--- src/rtl/xclk_word_scheduler.sv ---
// xclk_word_scheduler: arbitrates NUM_REQ requesters onto one shared crossing word and holds it steady.
// Latency: the bus changes 2 clk after req is raised; ack pulses HOLD_CYCLES clk after the bus change.
// Backpressure: one transfer at a time; requesters hold req/req_data until their ack pulse.
// Build option: define XCLK_SCHED_FIXED_PRI_EN for fixed priority (lowest index wins) instead of round-robin.
module xclk_word_scheduler #(
    parameter int DATA_WIDTH  = 8,
    parameter int NUM_REQ     = 4,
    parameter int HOLD_CYCLES = 8,
    localparam int TAG_W      = $clog2(NUM_REQ),
    localparam int BUS_W      = 1 + TAG_W + DATA_WIDTH
) (
    input  logic                          clk,
    input  logic                          rst_n,
    input  logic [NUM_REQ-1:0]            req,
    input  logic [NUM_REQ*DATA_WIDTH-1:0] req_data,
    output logic [NUM_REQ-1:0]            ack,
    output logic                          busy,
    output logic [BUS_W-1:0]              xfer_bus
);

    typedef enum logic [1:0] {
        ST_IDLE = 2'd0,
        ST_LOAD = 2'd1,
        ST_HOLD = 2'd2,
        ST_ACK  = 2'd3
    } state_t;

    // HOLD lasts HOLD_CYCLES-1 cycles; together with the LOAD edge the word is stable HOLD_CYCLES clocks.
    localparam logic [7:0]       HOLD_LAST = 8'(HOLD_CYCLES - 2);
    localparam logic [TAG_W-1:0] LAST_IDX  = TAG_W'(NUM_REQ - 1);

    state_t                  state;
    logic [TAG_W-1:0]        winner;
    logic                    toggle;
    logic [7:0]              hold_cnt;

    logic [TAG_W-1:0]        pick;
    logic                    pick_vld;
    logic [DATA_WIDTH-1:0]   sel_data;

`ifdef XCLK_SCHED_FIXED_PRI_EN
    // Fixed priority: scan downward so the lowest asserted index is the last one written.
    always_comb begin
        pick     = '0;
        pick_vld = 1'b0;
        for (int i = NUM_REQ - 1; i >= 0; i--) begin
            if (req[i]) begin
                pick     = TAG_W'(i);
                pick_vld = 1'b1;
            end
        end
    end
`else
    logic [TAG_W-1:0]        rr_ptr;

    // Round-robin: first asserted index at or after rr_ptr, wrapping past NUM_REQ-1 back to 0.
    // Offsets are scanned from the far end so the nearest asserted index wins.
    always_comb begin
        logic [TAG_W:0] idx;
        pick     = '0;
        pick_vld = 1'b0;
        idx      = '0;
        for (int i = NUM_REQ - 1; i >= 0; i--) begin
            idx = {1'b0, rr_ptr} + (TAG_W+1)'(i);
            if (idx >= (TAG_W+1)'(NUM_REQ)) begin
                idx = idx - (TAG_W+1)'(NUM_REQ);
            end
            if (req[idx[TAG_W-1:0]]) begin
                pick     = idx[TAG_W-1:0];
                pick_vld = 1'b1;
            end
        end
    end

    // Pointer moves past the requester just served, so every requester gets a turn.
    always_ff @(posedge clk or negedge rst_n) begin
        if (!rst_n) begin
            rr_ptr <= '0;
        end else if (state == ST_ACK) begin
            rr_ptr <= (winner == LAST_IDX) ? '0 : winner + TAG_W'(1);
        end
    end
`endif

    // Payload mux for the latched winner; only consumed at the LOAD edge.
    always_comb begin
        sel_data = '0;
        for (int i = 0; i < NUM_REQ; i++) begin
            if (winner == TAG_W'(i)) begin
                sel_data = req_data[i*DATA_WIDTH +: DATA_WIDTH];
            end
        end
    end

    // Transfer sequencer: grant, drive the word once, hold it, then pulse ack for the winner.
    always_ff @(posedge clk or negedge rst_n) begin
        if (!rst_n) begin
            state    <= ST_IDLE;
            winner   <= '0;
            toggle   <= 1'b0;
            hold_cnt <= '0;
            xfer_bus <= '0;
            ack      <= '0;
            busy     <= 1'b0;
        end else begin
            ack <= '0;
            case (state)
                ST_IDLE: begin
                    if (pick_vld) begin
                        winner <= pick;
                        busy   <= 1'b1;
                        state  <= ST_LOAD;
                    end
                end
                ST_LOAD: begin
                    // The toggle flip makes back-to-back identical words still look new downstream.
                    xfer_bus <= {~toggle, winner, sel_data};
                    toggle   <= ~toggle;
                    hold_cnt <= '0;
                    state    <= ST_HOLD;
                end
                ST_HOLD: begin
                    if (hold_cnt == HOLD_LAST) begin
                        state <= ST_ACK;
                    end else begin
                        hold_cnt <= hold_cnt + 8'd1;
                    end
                end
                ST_ACK: begin
                    ack   <= NUM_REQ'(1) << winner;
                    busy  <= 1'b0;
                    state <= ST_IDLE;
                end
                default: begin
                    state <= ST_IDLE;
                    busy  <= 1'b0;
                end
            endcase
        end
    end

endmodule

--- config.mk ---
export PLATFORM = ihp-sg13g2
export DESIGN_NAME = xclk_word_scheduler
export DESIGN_NICKNAME = d
export VERILOG_FILES = /design/src/rtl/xclk_word_scheduler.sv
export SDC_FILE = /design/constraint.sdc
export NUM_CORES = 1
export LEC_CHECK = 0
export BUFFER_PORTS_ARGS = -buffer_cell sg13g2_buf_2
export CAP_MARGIN = 40
export CORE_ASPECT_RATIO = 0.7
export CORE_UTILIZATION = 44
export CTS_CLUSTER_DIAMETER = 30
export DETAILED_ROUTE_END_ITERATION = 8
export GPL_TIMING_DRIVEN = 0
export PLACE_DENSITY = 0.78
export REMOVE_ABC_BUFFERS = 1
export SYNTH_ARGS = -nofsm -noshare
export SYNTH_HDL_FRONTEND = slang
export SYNTH_SLANG_ARGS = --single-unit
--- constraint.sdc ---
create_clock -name clk -period 0.91 [get_ports clk]
set_clock_uncertainty 0.05 [all_clocks]
set_input_delay 0.1365 -clock clk [delete_from_list [all_inputs] [get_ports clk]]
set_output_delay 0.1365 -clock clk [all_outputs]
set_load 0.02 [all_outputs]
Word level (Yosys, flattened, before mapping):

Index checks and enable logic that the tools add are counted.

* register bits: 31
* bits of input ports: 38
* output and inout bits: 16

* add/sub/neg operators: 9
* order comparisons: 8
* equal/unequal tests: 10
* shift operators: 1
* multiplexer cells: 33
* bitwise gates (word level): 1
* reductions and logical operators: 8

Operator list (count)
* two-way mux 8 bit: 5
* two-way mux 2 bit: 11
* one-hot mux 8 bit (2 select lines): 1
* less-than comparator 2 x 3 -> 1 bit, second input constant: 4
* >= comparator 3 bit, second input constant: 3
* two-way mux 1 bit: 9
* adder 8 x 1 -> 8 bit, second input constant: 1
* binary-select mux 1 bit (select 2 bit): 4
* equality test 2 bit, second input constant: 4
* equality test 8 x 3 -> 1 bit, second input constant: 1
* one-hot mux 2 bit (4 select lines): 1
* AND reduction 2 bit: 4
* subtractor 2 x 1 -> 2 bit, second input constant: 4
* adder 2 x 2 -> 3 bit, second input constant: 2
* inequality test 2 bit, second input constant: 3
* equality test 2 x 1 -> 1 bit, second input constant: 2
* logical NOT 2 bit: 2
* two-way mux 4 bit: 1
* nonzero test 2 bit: 2
* left shift 1 x 2 -> 4 bit, first input constant: 1
* adder 2 x 1 -> 3 bit, second input constant: 1
* >= comparator 2 x 3 -> 1 bit, second input constant: 1
* adder 2 x 1 -> 2 bit, second input constant: 1
* one-hot mux 1 bit (2 select lines): 1
* inverter 1 bit: 1

Depth between registers and ports, before layout:

* depth after elaboration: 11
* mapped depth: 5

Least setup slack after synthesis:

Ideal clock, no wire load.

* path kind: register -> register
* from: reg winner[0]
* to: reg xfer_bus[5]
* data arrival time: 777 ps
* data required time: 738 ps
* path slack: -39 ps
* stages on the path, launching flop included: 5
* period minus slack after synthesis: 949 ps
* cell sequence: dfrbpq_1 > buf_4 > buf_2 > mux4_1 > mux2_1

* longest elaborated chain between the ends: 5
* elaborated cells between the ends (all ways): 8

RTL lines
* start: declaration: RTL line 33 `logic [TAG_W-1:0] winner;`
* start signal: assignment: RTL line 110 `winner <= pick;`
* logical NOT 2 bit: RTL line 89 `if (winner == TAG_W'(i)) begin`
* two-way mux 8 bit (3 in a row): RTL line 89
* two-way mux 8 bit *: RTL line 89
* end signal: assignment: RTL line 117 `xfer_bus <= {~toggle, winner, sel_data};`
* end: declaration: RTL line 18 `output logic [BUS_W-1:0] xfer_bus`

Mark *: on every way between the ends. The rest lies on a longest branch, timed or not.
A chain may end at the register's enable or synchronous reset.

Worst setup path after layout:

* from: reg state[0]
* to: reg hold_cnt[7]

* longest elaborated chain between the ends: 3
* elaborated cells between the ends (all ways): 6

RTL lines
* start: declaration: RTL line 32 `state_t state;`
* start signal: assignment: RTL line 98 `state <= ST_IDLE;`
* start signal: assignment: RTL line 112 `state <= ST_LOAD;`
* start signal: assignment: RTL line 120 `state <= ST_HOLD;`
* equality test 2 bit / equality test 2 x 1 -> 1 bit (equally long branches): RTL line 107 `case (state)`
* inequality test 2 bit (no line) / nonzero test 2 bit (equally long branches)
* AND reduction 2 bit (no line)
* end signal: assignment: RTL line 126 `hold_cnt <= hold_cnt + 8'd1;`
* end: declaration: RTL line 35 `logic [7:0] hold_cnt;`

Parallel ways exist; a longest one is shown, timed or not.

==> out/results.ini <==
[timing]
maxSlewViolCount = 0
worst-slew-pin-transition_ns = 0.2351
rsz0062_at_grt = true
setup_viol = 2
post-route-period-util = 1.007
drv_fanout = 0
postLayoutSetupSlackWorst_ns = -0.005924
slew_headroom = 0.9062
whs_ns = 0.1792
min_period_ns = 0.9159
fmax_mhz = 1092
hold_viol_final = 0

[run]
cap_viol_max_count = 0

[setup_path]
r2r_slack_ns = -0.006
critPathKind = flop to flop
rr_endpoint = hold_cnt[7]$_DFFE_PN0P_
reg2reg_from = state[0]$_DFFE_PN0P_
cp_cell_sequence = nand3b_1, nor3_2, nand2_2, mux2_1
r2r_cells = 4
slowest_stage = dfrbpq_2
worstSetupStartpointType = flop
crit_required_ns = 0.96
slowest_delay_ns = 0.21
crit_arrival_ns = 0.96
critPathMaxFanout = 6
critPathCaptureType = flop

[floorplan]
dieArea_um2 = 13380
core_um2 = 6138
start_util = 0.4620
rows = 17
fp.dieH_um = 102.2
nWellTaps = 0
fp.dieW_um = 131.0
pin_count = 54

[synth]
synth_cell_types = 28
ys_ff_latch = 30
synth-seq-area-share = 0.5182
synth_area_leaders = dfrbpq_1 52%, mux4_1 11%, mux2_1 7.7%
yosysWarnings = 1
synth_area_leader_cell = dfrbpq_1
syn_avg_cell_area_um2 = 20.26
synth-main-ff-cell = dfrbpq_1
syn_area_um2 = 2836
synthCells = 140
synth_top_area_share = 0.5182

[finish]
fill_cells = 315
regArea_um2 = 1488
final_core_util = 0.6074
n_antenna_cell = 0
multi_input_area_um2 = 1241
drive_gt1_frac = 0.4054
fin_area_um2 = 3729
area_growth_pct = 31.48
final_net_count = 260
layoutNonFillerInstCount = 222

[cts]
clk_latency_ns = 0.22
clk_pin_slew_ns = 0.04
cts_sinks = 30
numCtsBuffers = 9
cts_tree = built
clockBufferDepth = 2
htreeDepth = 3
cts_root_buf = buf_4
ctsHoldBuffers = 0

[power]
pwr_density_cell_nw_per_um2 = 1521
p_total_w = 0.005671
vdd_ir_drop_max_uv = 9489
p_leak_nw = 176.6

[routing]
routed_wl_mm = 5.911
vias_per_cell = 5.788
wire_per_inst_um = 26.63
drt.antenna.violating_nets = 0
drt_iter0_drc = 64
remaining_drc_errors = 0
drtPass1Iterations = 6
num_vias = 1285

[global_route]
antenna_found_initial = 0
grt_pass1_wl_mm = 8.928
grt_overflow = 0
grt_max_degree = 9
grt_pass1_vias = 1299
grt.total_usage = 0.06089

[run_status]
violations = setup timing
status = finished, violations left

[place]
dp_hpwl_mm = 4.279
placed_area_um2 = 3308
port_buffers = 53
dp_cells = 197
place.gp.congestion = 0.5226

[min_path]
hold_path_class = primary input to async pin

## layout by cell type, fill, tap and decap left out, types with 3 or more instances in the layout
| cell | Yosys | routed |
|---|---|---|
| a21oi_1 | 6 | 6 |
| buf_1 | 3 | 18 |
| buf_2 | 4 | 55 |
| buf_4 | 2 | 13 |
| buf_8 | 1 | 3 |
| dfrbpq_1 | 30 | 20 |
| dfrbpq_2 | 0 | 10 |
| inv_1 | 10 | 12 |
| mux2_1 | 12 | 12 |
| mux4_1 | 8 | 8 |
| nand2_1 | 9 | 8 |
| nand2b_1 | 4 | 4 |
| nand3b_1 | 3 | 3 |
| nor2_1 | 9 | 8 |
| nor2b_1 | 6 | 5 |
| nor3_1 | 7 | 6 |
| o21ai_1 | 6 | 6 |
| xnor2_1 | 3 | 3 |
## synthesized netlist by cell type (3+ instances only)
master and count:
buf_2 4, inv_1 10, buf_1 3, nor4_1 4, nor3_1 7, xnor2_1 3
a21oi_1 6, nand3b_1 3, nand2_1 9, mux4_1 8, nand2b_1 4, o21ai_1 6
dfrbpq_1 30, nor2_1 9, mux2_1 12, nor2b_1 6
## worst max-delay path: cells and delay by family (launching register included)
kind / cells / cell delay, ns
DFF: 1 / 0.21
muxes: 1 / 0.13
and+or+nand+nor: 3 / 0.42
## power breakdown
part | switching [W] | internal [W]
combinational | 0.000926 | 0.00129
clock | 0.000306 | 0.000367
sequential | 0.000265 | 0.00251
## logic make-up after synthesis
family                 after synthesis  share of synthesized area
AO/OA/AOI/OAI                       17                    0.06012
XOR/XNOR                             5                    0.02559
buffers and inverters               20                    0.05822
flip-flops                          30                     0.5182
multiplexers                        20                     0.1843
AND/OR/NAND/NOR                     48                     0.1536
## layout make-up
class,count,share of cell area
Clock buffer,9,0.03504
Multi-Input combinational cell,90,0.3328
Clock inverter,2,0.002920
Sequential cell,30,0.3990
Timing Repair Buffer,81,0.2156
Inverter,10,0.01460
## state kept, by name (all words and copies together) (netlist names)
register,count
state,2
busy,1
ack,4
hold_cnt,8
xfer_bus,11
winner,2
rr_ptr,2
## what timing repair did
item	in CTS	in global routing
gates resized for setup	25	9
setup endpoints to repair	27	19
setup buffers	10	7
pin swaps	5	7
## through the flow
step | setup WS [ns] | setup TNS [ns]
global route | -0.07432 | -0.2634
detailed placement | -0.4719 | -8.565
floorplan | -0.3411 | -4.877
CTS | -0.03405 | -0.05585
global placement | -0.6282 | -9.664
finish | -0.005924 | -0.01096
## worst max-delay path by stage
| stage | startpoint | end | slack [ns] |
|---|---|---|---|
| 6_report | state[0]$_DFFE_PN0P_ | hold_cnt[7]$_DFFE_PN0P_ | -0.006 |
| 5_1_grt | hold_cnt[2]$_DFFE_PN0P_ | hold_cnt[5]$_DFFE_PN0P_ | -0.07 |
| 4_1_cts | state[0]$_DFFE_PN0P_ | hold_cnt[7]$_DFFE_PN0P_ | -0.03 |
| 3_5_place_dp | state[0]$_DFFE_PN0P_ | xfer_bus[5]$_DFFE_PN0P_ | -0.47 |
| 3_3_place_gp | state[0]$_DFFE_PN0P_ | xfer_bus[5]$_DFFE_PN0P_ | -0.63 |
| 2_1_floorplan | state[0]$_DFFE_PN0P_ | xfer_bus[8]$_DFFE_PN0P_ | -0.34 |
## per-layer routing
| metal | track usage | wire length [um] |
|---|---|---|
| Metal3 | 0.09053 | 2424 |
| Metal5 | 0 | 0 |
| Metal4 | 0.002124 | 173 |
| Metal2 | 0.1607 | 3313 |
Power figures use the tool's default switching activity.
